## config.mk

```make
export PLATFORM = ihp-sg13g2
export DESIGN_NAME = tt_um_serial_adder_param
export DESIGN_NICKNAME = d
export VERILOG_FILES = /design/src/rtl/tt_um_serial_adder_param.sv
export SDC_FILE = /design/constraint.sdc
export NUM_CORES = 1
export LEC_CHECK = 0
export BUFFER_PORTS_ARGS = -buffer_cell sg13g2_buf_4
export CAP_MARGIN = 20
export CELL_PAD_IN_SITES_DETAIL_PLACEMENT = 0
export CELL_PAD_IN_SITES_GLOBAL_PLACEMENT = 1
export CORE_MARGIN = 20
export CORE_UTILIZATION = 44
export DETAILED_ROUTE_END_ITERATION = 16
export PLACE_DENSITY = 0.79
export SLEW_MARGIN = 25
export SYNTH_ARGS = -nofsm -noshare
export SYNTH_HDL_FRONTEND = slang
export SYNTH_SLANG_ARGS = --single-unit
```

## constraint.sdc

```tcl
create_clock -name clk -period 1.4 [get_ports clk]
set_input_delay 0.28 -clock clk [delete_from_list [all_inputs] [get_ports clk]]
set_output_delay 0.28 -clock clk [all_outputs]
set_load 0.05 [all_outputs]
```

## src/rtl/tt_um_serial_adder_param.sv

```systemverilog
// Multi-cycle add/subtract unit, SLICE bits per cycle, LSB first, valid/ready on both sides.
// Define SERIAL_ADDER_OVF_EN to add the signed-overflow output.
module tt_um_serial_adder_param #(
    parameter int WIDTH = 8,
    parameter int SLICE = 1
) (
    input  logic             clk,
    input  logic             rst,
    input  logic             in_valid,
    output logic             in_ready,
    input  logic [WIDTH-1:0] a,
    input  logic [WIDTH-1:0] b,
    input  logic             sub,
    output logic             out_valid,
    input  logic             out_ready,
    output logic [WIDTH-1:0] sum,
    output logic             carry_out
`ifdef SERIAL_ADDER_OVF_EN
    ,
    output logic             ovf
`endif
);

    localparam int N  = WIDTH / SLICE;
    localparam int CW = $clog2(N + 1);

    generate
        if (WIDTH < 1 || SLICE < 1 || (WIDTH % SLICE) != 0) begin : g_bad_cfg
            $error("tt_um_serial_adder_param: WIDTH must be a positive multiple of SLICE");
        end
    endgenerate

    typedef enum logic [1:0] {
        IDLE,
        BUSY,
        DONE
    } state_t;

    state_t           state;
    logic [WIDTH-1:0] a_sh;
    logic [WIDTH-1:0] b_sh;
    logic             carry;
    logic [CW-1:0]    cnt;

    logic [SLICE:0]   slice_sum;
    logic             last;
    logic [WIDTH-1:0] sum_next;

    assign slice_sum = {1'b0, a_sh[SLICE-1:0]}
                     + {1'b0, b_sh[SLICE-1:0]}
                     + {{SLICE{1'b0}}, carry};

    assign last = (cnt == CW'(N - 1));

    // New slice enters at the MSB end; after N slices the word is aligned.
    assign sum_next = (sum >> SLICE)
                    | (WIDTH'(slice_sum[SLICE-1:0]) << (WIDTH - SLICE));

`ifdef SERIAL_ADDER_OVF_EN
    logic msb_cin;
    assign msb_cin = slice_sum[SLICE-1] ^ a_sh[SLICE-1] ^ b_sh[SLICE-1];
`endif

    always_ff @(posedge clk) begin
        if (rst) begin
            state     <= IDLE;
            in_ready  <= 1'b0;
            out_valid <= 1'b0;
            sum       <= '0;
            carry_out <= 1'b0;
            a_sh      <= '0;
            b_sh      <= '0;
            carry     <= 1'b0;
            cnt       <= '0;
`ifdef SERIAL_ADDER_OVF_EN
            ovf       <= 1'b0;
`endif
        end else begin
            unique case (state)
                IDLE: begin
                    in_ready <= 1'b1;
                    if (in_valid && in_ready) begin
                        a_sh      <= a;
                        b_sh      <= sub ? ~b : b;
                        carry     <= sub;
                        cnt       <= '0;
                        sum       <= '0;
                        carry_out <= 1'b0;
`ifdef SERIAL_ADDER_OVF_EN
                        ovf       <= 1'b0;
`endif
                        in_ready  <= 1'b0;
                        state     <= BUSY;
                    end
                end
                BUSY: begin
                    a_sh  <= a_sh >> SLICE;
                    b_sh  <= b_sh >> SLICE;
                    carry <= slice_sum[SLICE];
                    sum   <= sum_next;
                    if (last) begin
                        carry_out <= slice_sum[SLICE];
`ifdef SERIAL_ADDER_OVF_EN
                        ovf       <= msb_cin ^ slice_sum[SLICE];
`endif
                        out_valid <= 1'b1;
                        state     <= DONE;
                    end else begin
                        cnt <= cnt + CW'(1);
                    end
                end
                DONE: begin
                    if (out_ready) begin
                        out_valid <= 1'b0;
                        in_ready  <= 1'b1;
                        state     <= IDLE;
                    end
                end
                default: state <= IDLE;
            endcase
        end
    end

endmodule

```

==> results of run 1 <==
## power breakdown
| part | total, uW | internal, uW | switching (uW) |
|---|---|---|---|
| sequential | 1370 | 1360 | 16.4 |
| clock | 485 | 248 | 237 |
| combinational | 179 | 79.6 | 99.5 |
| total | 2040 | 1680 | 353 |
## registers in the layout (all words and copies together) (netlist names)
register,flops
sum,8
carry,1
out_valid,1
b_sh,8
carry_out,1
in_ready,1
state,2
cnt,4
a_sh,8
## final timing paths
path,to,slack (ns),depth (start not counted)
hold / removal,cnt[0],0.20,2
setup reg to reg,sum[2],0.26,5
hold reg to reg,cnt[3],0.30,2
setup / recovery,sum[2],0.26,5
## Yosys cell counts
master	number
dfrbpq_1	34
a22oi_1	26
nand2_1	19
a21oi_1	18
nor2_1	13
nor2b_1	12
buf_1	9
nor3_1	8
or2_1	8
xor2_1	8
buf_2	6
inv_1	4
and2_1	3
nand4_1	3
mux2_1	2
o21ai_1	2
xnor2_1	2
and3_1	1
buf_8	1
nand2b_1	1
nand3_1	1
nor2b_2	1
tiehi	1
## critical path, cell delays in order, from the launching register on
cell and delay (ns):
dfrbpq_1 0.22, nor2b_2 0.20, buf_1 0.21, buf_1 0.20, a22oi_1 0.11, nor2_1 0.07
## per-stage QoR
step                      cell area, um2  instances  hold slack, ns  power, uW  setup slack, ns
after floorplan                     3313        216          0.2616       1506           0.2978
after global placement              3750        249          0.2731       1561           0.2911
after detailed placement            3750        249          0.2883       1567           0.2696
after CTS                           3914        264          0.1962       2052           0.2639
after global routing                3914        264          0.1847       2113           0.1399
final                               3914        264          0.2033       2037           0.2627
## cells by family (layout without fill, tap and decap cells)
logic type	Yosys count	after routing	share of synthesized area [%]
mux	2	2	1.181
xor+xnor	10	10	4.724
buf+inv	20	68	5.374
simple gates	70	70	19.19
other cells	1	34	0.2362
compound gates	46	46	15.09
flops	34	34	54.21
## layer usage
layer	GRT usage (%)	routed length (um)	share of wire [%]
Metal2	13.98	3092	57
Metal3	7.581	2237	41
Metal4	0.06120	90	1.7
Metal5	0	0	0
## final cells by class
| cell class | instances | area (um2) |
|---|---|---|
| Clock inverter | 6 | 32.66 |
| Sequential cell | 34 | 1666 |
| Tie cell | 34 | 246.8 |
| Inverter | 4 | 21.77 |
| Fill cell | 377 | 2678 |
| Timing Repair Buffer | 49 | 580.6 |
| Clock buffer | 9 | 130.6 |
| Multi-Input combinational cell | 128 | 1236 |
==> impl_metrics.tcl, run 1 <==
set metrics [dict create \
    hold_path_class "in -> reg" \
    finalHoldViolCount 0 \
    yosysTopAreaCell "dfrbpq_1" \
    final_common_cell "buf_4" \
    leakagePower_uw 0.1837 \
    ys_seq_area_share_pct 54.21 \
    worst-setup-path-type "reg -> reg" \
    nNetsFinal 281 \
    power.density_mw_per_mm2 520.5 \
    relSlewSlack_pct 90.40 \
    path_clk_slew_ns 0.04 \
    synth_top_area_share_pct 54.21 \
    wl_mm 5.420 \
    cp_max_fo 8 \
    dp_hpwl_mm 4.250 \
    h-tree-depth 3 \
    synth.distinct_cells 23 \
    final_cell_mix "40 x buf_4, 34 x dfrbpq_1, 34 x tiehi, 26 x a22oi_1, 19 x nand2_1" \
    fmax_mhz 879.3 \
    antenna_left 0 \
    via_per_inst 5.386 \
    syn_inst 183 \
    syn_area_mm2 0.003074 \
    ir_drop_mv 4.657 \
    overflow 0 \
    finalSetupViolations 0 \
    track_usage_pct 5.202 \
    utilization_pct 59.37 \
    grt_antenna_before_repair 0 \
    cts_tree "built" \
    rsz0062_at_grt "no" \
    rows 21 \
    first_pass_iters 4 \
    avgSynthCellArea_um2 16.80 \
    die_w_um 123.6 \
    grt_pass1_wl_mm 8.942 \
    die_h_um 123.6 \
    synth_warnings 1 \
    layout-drive-gt1-share_pct 15.53 \
    finalCriticalPeriod_ns 1.137 \
    ys_seq_elements 34 \
    worstPathRequired_ns 1.49 \
    status "finished clean" \
    wl_per_cell_um 20.53 \
    r2r_start "state[0]" \
    synthToLayoutAreaGrowth_pct 27.33 \
    fin_tns_setup_ns 0 \
    cts_root_buf "buf_4" \
    dieArea_mm2 0.01527 \
    start_util_pct 46.63 \
    clock_skew_ns 0.003863 \
    cts_hold_buf 0 \
    worst_pin_slew_ns 0.2407 \
    crit_path_start "state[0]" \
    fin_crit_sh_pct 81.24 \
    tap_cells 0 \
    numCtsBuffers 9 \
    grt_pass1_vias 1464 \
    cp-end-kind "flip-flop" \
    drt-initial-drc-count 35 \
    drv_fanout 0 \
    ctsResizeCount 0 \
    boundaryPins 32 \
    hold_start "rst" \
    core_mm2 0.006592 \
    grt_max_degree 9 \
    clk_path_buf_depth 2 \
    cts_setup_buffers 0 \
    arrival_ns 1.23 \
    dr_total_vias 1422 \
    final_max_slew_viol_count 0 \
    drc 0 \
    num_antenna_cells 0 \
    clk_latency_ns 0.22 \
    cp-start-kind "flip-flop" \
    synthTopCellsByArea "dfrbpq_1 54%, a22oi_1 9.2%, a21oi_1 5.3%, nand2_1 4.5%, xor2_1 3.8%" \
    clock-sinks 34 \
    cap_violations 0 \
    routabilityCongestion 0.5268 \
    portBuffers 31 \
]
No activity file was read; power rests on OpenSTA's default activity.
==> inputs of run 2 (changes only) <==
--- a/config.mk
+++ b/config.mk
@@ -5,14 +5,15 @@
 export SDC_FILE = /design/constraint.sdc
 export NUM_CORES = 1
 export LEC_CHECK = 0
+export ABC_AREA = 1
 export BUFFER_PORTS_ARGS = -buffer_cell sg13g2_buf_4
 export CAP_MARGIN = 20
 export CELL_PAD_IN_SITES_DETAIL_PLACEMENT = 0
 export CELL_PAD_IN_SITES_GLOBAL_PLACEMENT = 1
 export CORE_MARGIN = 20
-export CORE_UTILIZATION = 44
+export CORE_UTILIZATION = 39
 export DETAILED_ROUTE_END_ITERATION = 16
-export PLACE_DENSITY = 0.79
+export PLACE_DENSITY = 0.75
 export SLEW_MARGIN = 25
 export SYNTH_ARGS = -nofsm -noshare
 export SYNTH_HDL_FRONTEND = slang
==> constraint.sdc (replaced) <==
create_clock -name clk -period 1 [get_ports clk]
set_input_delay 0.2 -clock clk [delete_from_list [all_inputs] [get_ports clk]]
set_output_delay 0.2 -clock clk [all_outputs]
set_load 0.05 [all_outputs]
==> run 2 against run 1 <==
  * First-iteration DRC count is 34% higher
  * Power increased by 41%
  * Hold slack got worse by 0.070 ns
  * Via count shrank 6.8%
  * Non-clock buffer count increased by 3
  * Maximum frequency rose by 28%
  * Sequential power grew 40%
  * Clock power is 38% higher
  * Clock skew is 0.0012 ns higher
  * Critical path type unchanged
  * Highest routed layer unchanged
  * Final cell count grew 3.0%
  * Sequential share of layout area is 0.72 points lower
  * Cell area grew 1.7%
==> impl_metrics.tcl, run 2 <==
set metrics [dict create \
    status "finished clean" \
    via_per_inst 4.871 \
    worstReg2RegEnd "b_sh[0]" \
    dp_hpwl_mm 4.002 \
    power.density_mw_per_mm2 722.1 \
    cap_violations 0 \
    nNetsFinal 289 \
    avgSynthCellArea_um2 16.40 \
    yosys_most_used_dff "dfrbpq_1" \
    rsz0062_at_grt "no" \
    leakagePower_uw 0.2186 \
    path_clk_slew_ns 0.04 \
    r2r_start "state[1]" \
    cp-start-kind "flip-flop" \
    fin_tns_setup_ns 0 \
    core_mm2 0.007265 \
    reg2reg_depth 6 \
    ys_seq_area_share_pct 55.22 \
    min_to "cnt[0]" \
    arrival_ns 0.99 \
    grt_pass1_vias 1443 \
    die_w_um 128.0 \
    relSlewSlack_pct 93.56 \
    post_dp_cell_area_mm2 0.003808 \
    ir_drop_mv 3.753 \
    clock-sinks 34 \
    cts_hold_buf 0 \
    worst_pin_slew_ns 0.1616 \
    cts_tree "built" \
    dieArea_mm2 0.01637 \
    layout-drive-gt1-share_pct 21.69 \
    hold_path_depth 2 \
    worstPathRequired_ns 1.10 \
    first_pass_iters 3 \
    cts_setup_buffers 0 \
    synthToLayoutAreaGrowth_pct 31.93 \
    power.total_uw 2875 \
    rows 22 \
    yosysTopAreaCell "dfrbpq_1" \
    clock_skew_ns 0.005099 \
    hold_path_class "in -> reg" \
    clk_latency_ns 0.22 \
    final_common_cell "buf_4" \
    final_max_slew_viol_count 0 \
    utilization_pct 54.80 \
    drc 0 \
    syn_area_mm2 0.003017 \
    ys_seq_elements 34 \
    yosysMostFrequentCell "nand2_1" \
    grt_max_degree 9 \
    grt_antenna_before_repair 0 \
    drt-initial-drc-count 47 \
    drv_fanout 0 \
    largestRegisters "a_sh x8, b_sh x8, sum x8" \
    worst-setup-path-type "reg -> reg" \
    cp-end-kind "flip-flop" \
    fmax_mhz 1122 \
    tap_cells 0 \
    cts_root_buf "buf_4" \
    synthTopCellsByCount "35 x nand2_1, 34 x dfrbpq_1, 22 x a21oi_1, 22 x a22oi_1, 15 x nor2_1" \
    num_antenna_cells 0 \
    finalHoldViolCount 0 \
    finalSetupViolations 0 \
    hold_start "rst" \
    wl_per_cell_um 18.66 \
    finalCriticalPeriod_ns 0.8914 \
    clk_path_buf_depth 2 \
    cp_max_fo 8 \
    synthTopCellsByArea "dfrbpq_1 55%, nand2_1 8.4%, a22oi_1 7.9%, a21oi_1 6.6%, xor2_1 3.8%" \
    ctsResizeCount 0 \
    antenna_left 0 \
    synth_warnings 1 \
    final_cell_area_mm2 0.003981 \
    whs_ns 0.1330 \
    track_usage_pct 4.682 \
    final_cell_mix "40 x buf_4, 35 x nand2_1, 34 x dfrbpq_1, 34 x tiehi" \
    synth.distinct_cells 23 \
    dr_total_vias 1325 \
    grt_pass1_wl_mm 8.236 \
    syn_inst 184 \
    boundaryPins 32 \
    synth_top_area_share_pct 55.22 \
    wl_mm 5.076 \
    rrSetupSlack_ns 0.11 \
    routabilityCongestion 0.4953 \
    start_util_pct 41.53 \
    die_h_um 128.0 \
    overflow 0 \
    fin_crit_sh_pct 89.14 \
    numCtsBuffers 9 \
    h-tree-depth 3 \
    portBuffers 31 \
]
-- run 2: changes by cell type after synthesis, sizes merged, moves of 8 or more --
cell	previous run	this run
inv	4	12
nand2	19	37
nor2b	13	4
or2	8	0
-- run 2: how the worst max path moves through the flow --
stage                         from       to  slack [ns]  depth (start not counted)
after floorplan           in_ready   sum[1]        0.02                          6
after global placement    in_valid  a_sh[6]        0.05                          7
after detailed placement    cnt[0]   cnt[1]        0.06                          8
after CTS                   cnt[0]   cnt[1]        0.05                          8
after global routing      in_ready   sum[4]       0.005                          6
final                     state[1]  b_sh[0]        0.11                          6
-- run 2: worst max-delay path, stage by stage (launching register included) --
cell	delay, ns
dfrbpq_1	0.21
nor2_2	0.10
nor2b_2	0.14
buf_8	0.10
buf_1	0.08
a22oi_1	0.07
a21oi_1	0.07
-- run 2: power by group --
group          switching [uW]  internal (uW)  total (uW)
clock                     322            347         669
combinational             149            133         282
sequential               19.4           1900        1920
total                     490           2380        2870
-- run 2: metal layers --
layer / track usage, % / wire [um] / up-vias
Metal4: 0 / 31 / 0
Metal3: 7.614 / 2080 / 4
Metal1: - / - / 782
Metal5: 0 / 0 / -
Metal2: 11.59 / 2964 / 539
-- run 2: logic make-up (layout without fill, tap and decap cells) --
kind of cell / after synthesis / count (layout) / share of synthesized area, %
AO/OA/AOI/OAI: 45 / 45 / 14.83
other: 1 / 34 / 0.2406
AND/OR/NAND/NOR: 71 / 71 / 18.95
buffers and inverters: 24 / 79 / 6.436
flip-flops: 34 / 34 / 55.22
XOR/XNOR: 9 / 9 / 4.331
-- run 2: cell type report --
class / instances / area (um2)
clock buffer: 9 / 130.6
sequential: 34 / 1666
timing repair buffer: 52 / 678.6
tie: 34 / 246.8
fill: 444 / 3284
clock inverter: 6 / 32.66
inverter: 12 / 68.95
multi-input combinational: 125 / 1158
-- run 2: stage by stage --
stage	cells	setup slack, ns
after floorplan	217	0.02081
after detailed placement	257	0.06014
after global placement	257	0.04864
final	272	0.1086
after CTS	272	0.04726
after global routing	272	0.005099
==> inputs of run 3 (changes only) <==
--- a/config.mk
+++ b/config.mk
@@ -14,6 +14,7 @@
 export CORE_UTILIZATION = 39
 export DETAILED_ROUTE_END_ITERATION = 16
 export PLACE_DENSITY = 0.75
+export RECOVER_POWER = 100
 export SLEW_MARGIN = 25
 export SYNTH_ARGS = -nofsm -noshare
 export SYNTH_HDL_FRONTEND = slang
==> run 3 against run 2 <==
  * Register-to-register slack worse by 0.02 ns
  * Non-clock buffer count stayed put
  * Core utilization is 1.2 points lower
  * Power is 0.37% lower
  * Critical path type unchanged
  * Cell area is 2.2% lower
  * Via count is 0.60% lower
  * Largest cell class unchanged
  * Routed wire length is 0.37% lower
  * Largest power group unchanged
==> impl_metrics.tcl, run 3 (same netlist as run 2, synthesis figures left out) <==
set metrics [dict create \
    power.density_mw_per_mm2 735.9 \
    utilization_pct 53.57 \
    final_common_cell "nand2_1" \
    rsz0062_at_grt "no" \
    leakagePower_uw 0.2212 \
    cp_top_family "simple AND/OR/NAND/NOR gates" \
    clk_path_buf_depth 2 \
    r2r_start "state[1]" \
    hold_path_class "in -> reg" \
    finalHoldViolCount 0 \
    core_mm2 0.007265 \
    worstPathRequired_ns 1.10 \
    final_max_slew_viol_count 0 \
    num_antenna_cells 0 \
    h-tree-depth 3 \
    tap_cells 0 \
    wl_metal3_mm 2.069 \
    first_pass_iters 3 \
    cts_hold_buf 0 \
    fmax_mhz 1103 \
    die_h_um 128.0 \
    relSlewSlack_pct 91.12 \
    layout-drive-gt1-share_pct 17.65 \
    clock-sinks 34 \
    metal2_length_mm 2.956 \
    hold_start "rst" \
    path_clk_slew_ns 0.04 \
    fin_crit_sh_pct 90.64 \
    worst-setup-path-type "reg -> reg" \
    ir_drop_mv 4.196 \
    grt_pass1_vias 1443 \
    overflow 0 \
    path_cells "nor2_2 > nor2b_2 > buf_4 > buf_1 > a22oi_1 > a21oi_1" \
    drt-initial-drc-count 47 \
    status "finished clean" \
    cp-end-kind "flip-flop" \
    drv_fanout 0 \
    via_per_inst 4.842 \
    crit_path_start "state[1]" \
    start_util_pct 41.53 \
    worst_pin_slew_ns 0.2225 \
    power.total_uw 2864 \
    cp_max_fo 8 \
    portBuffers 31 \
    synthToLayoutAreaGrowth_pct 28.98 \
    post_dp_cell_area_mm2 0.003808 \
    cp-start-kind "flip-flop" \
    dp_hpwl_mm 4.002 \
    rows 22 \
    grt_antenna_before_repair 0 \
    largestRegisters "a_sh x8, b_sh x8, sum x8" \
    final_cell_mix "35 x nand2_1, 34 x dfrbpq_1, 34 x tiehi, 30 x buf_4" \
    dieArea_mm2 0.01637 \
    drc 0 \
    wl_metal4_um 31 \
    antenna_left 0 \
    track_usage_pct 4.682 \
    nNetsFinal 289 \
    worst-path-buf-inv 2 \
    n_fill_cell 450 \
    cts_tree "built" \
    final_cell_area_mm2 0.003892 \
    dr_total_vias 1317 \
    place_inst 257 \
    max_stage_delay_ns 0.21 \
    clock_skew_ns 0.004319 \
    numCtsBuffers 9 \
    cts_root_buf "buf_4" \
    grt_pass1_wl_mm 8.236 \
    fin_tns_setup_ns 0 \
    boundaryPins 32 \
    final_cells 272 \
    finalCriticalPeriod_ns 0.9064 \
    wl_per_cell_um 18.59 \
    slowest_stage "dfrbpq_1" \
    cap_violations 0 \
    arrival_ns 1.01 \
    wl_mm 5.057 \
    routabilityCongestion 0.4953 \
    grt_max_degree 9 \
    clk_latency_ns 0.22 \
    finalSetupViolations 0 \
    die_w_um 128.0 \
]
run 3: final timing paths:
kind | cells past startpoint | to | slack (ns)
worst min register to register | 2 | cnt[2] | 0.29
worst max register to register | 6 | b_sh[0] | 0.09
worst max-delay path | 6 | b_sh[0] | 0.09
worst min-delay path | 2 | state[0] | 0.13
run 3: per-layer routing:
metal / global-route usage (%) / up-vias / share of wire (%)
Metal5: 0 / - / 0
Metal1: - / 782 / -
Metal4: 0 / 0 / 0.61
Metal3: 7.614 / 4 / 41
Metal2: 11.59 / 531 / 58
run 3: layout make-up:
type | count | area (um2) | share of cell area, %
sequential | 34 | 1666 | 42.80
multi-input combinational | 125 | 1158 | 29.74
timing repair buffer | 52 | 589.7 | 15.15
tie | 34 | 246.8 | 6.340
clock buffer | 9 | 130.6 | 3.357
inverter | 12 | 68.95 | 1.772
clock inverter | 6 | 32.66 | 0.8392
run 3: power breakdown:
group	total, uW	switching, uW	internal, uW
sequential	1920	18.9	1900
combinational	274	148	126
clock	667	320	347
total	2860	487	2380
run 3: worst reg2reg max path, delay by kind of cell (launching register included):
| kind | cells | stage delay, ns |
|---|---|---|
| simple gates | 2 | 0.22 |
| compound gates | 2 | 0.14 |
| flops | 1 | 0.21 |
| buf+inv | 2 | 0.22 |
run 3: what timing repair did:
item / in CTS / in global routing
endpoints found under the hold margin: 0 / 0
gates resized for setup: 0 / 3
setup endpoints to repair: 0 / 3
setup buffers: 0 / 0
run 3: metrics by stage:
stage	setup WS [ns]	hold slack [ns]
after detailed placement	0.06014	0.2885
after global routing	0.01056	0.1202
after CTS	0.04726	0.1251
after floorplan	0.02081	0.2675
after global placement	0.04864	0.2826
final	0.09356	0.1337
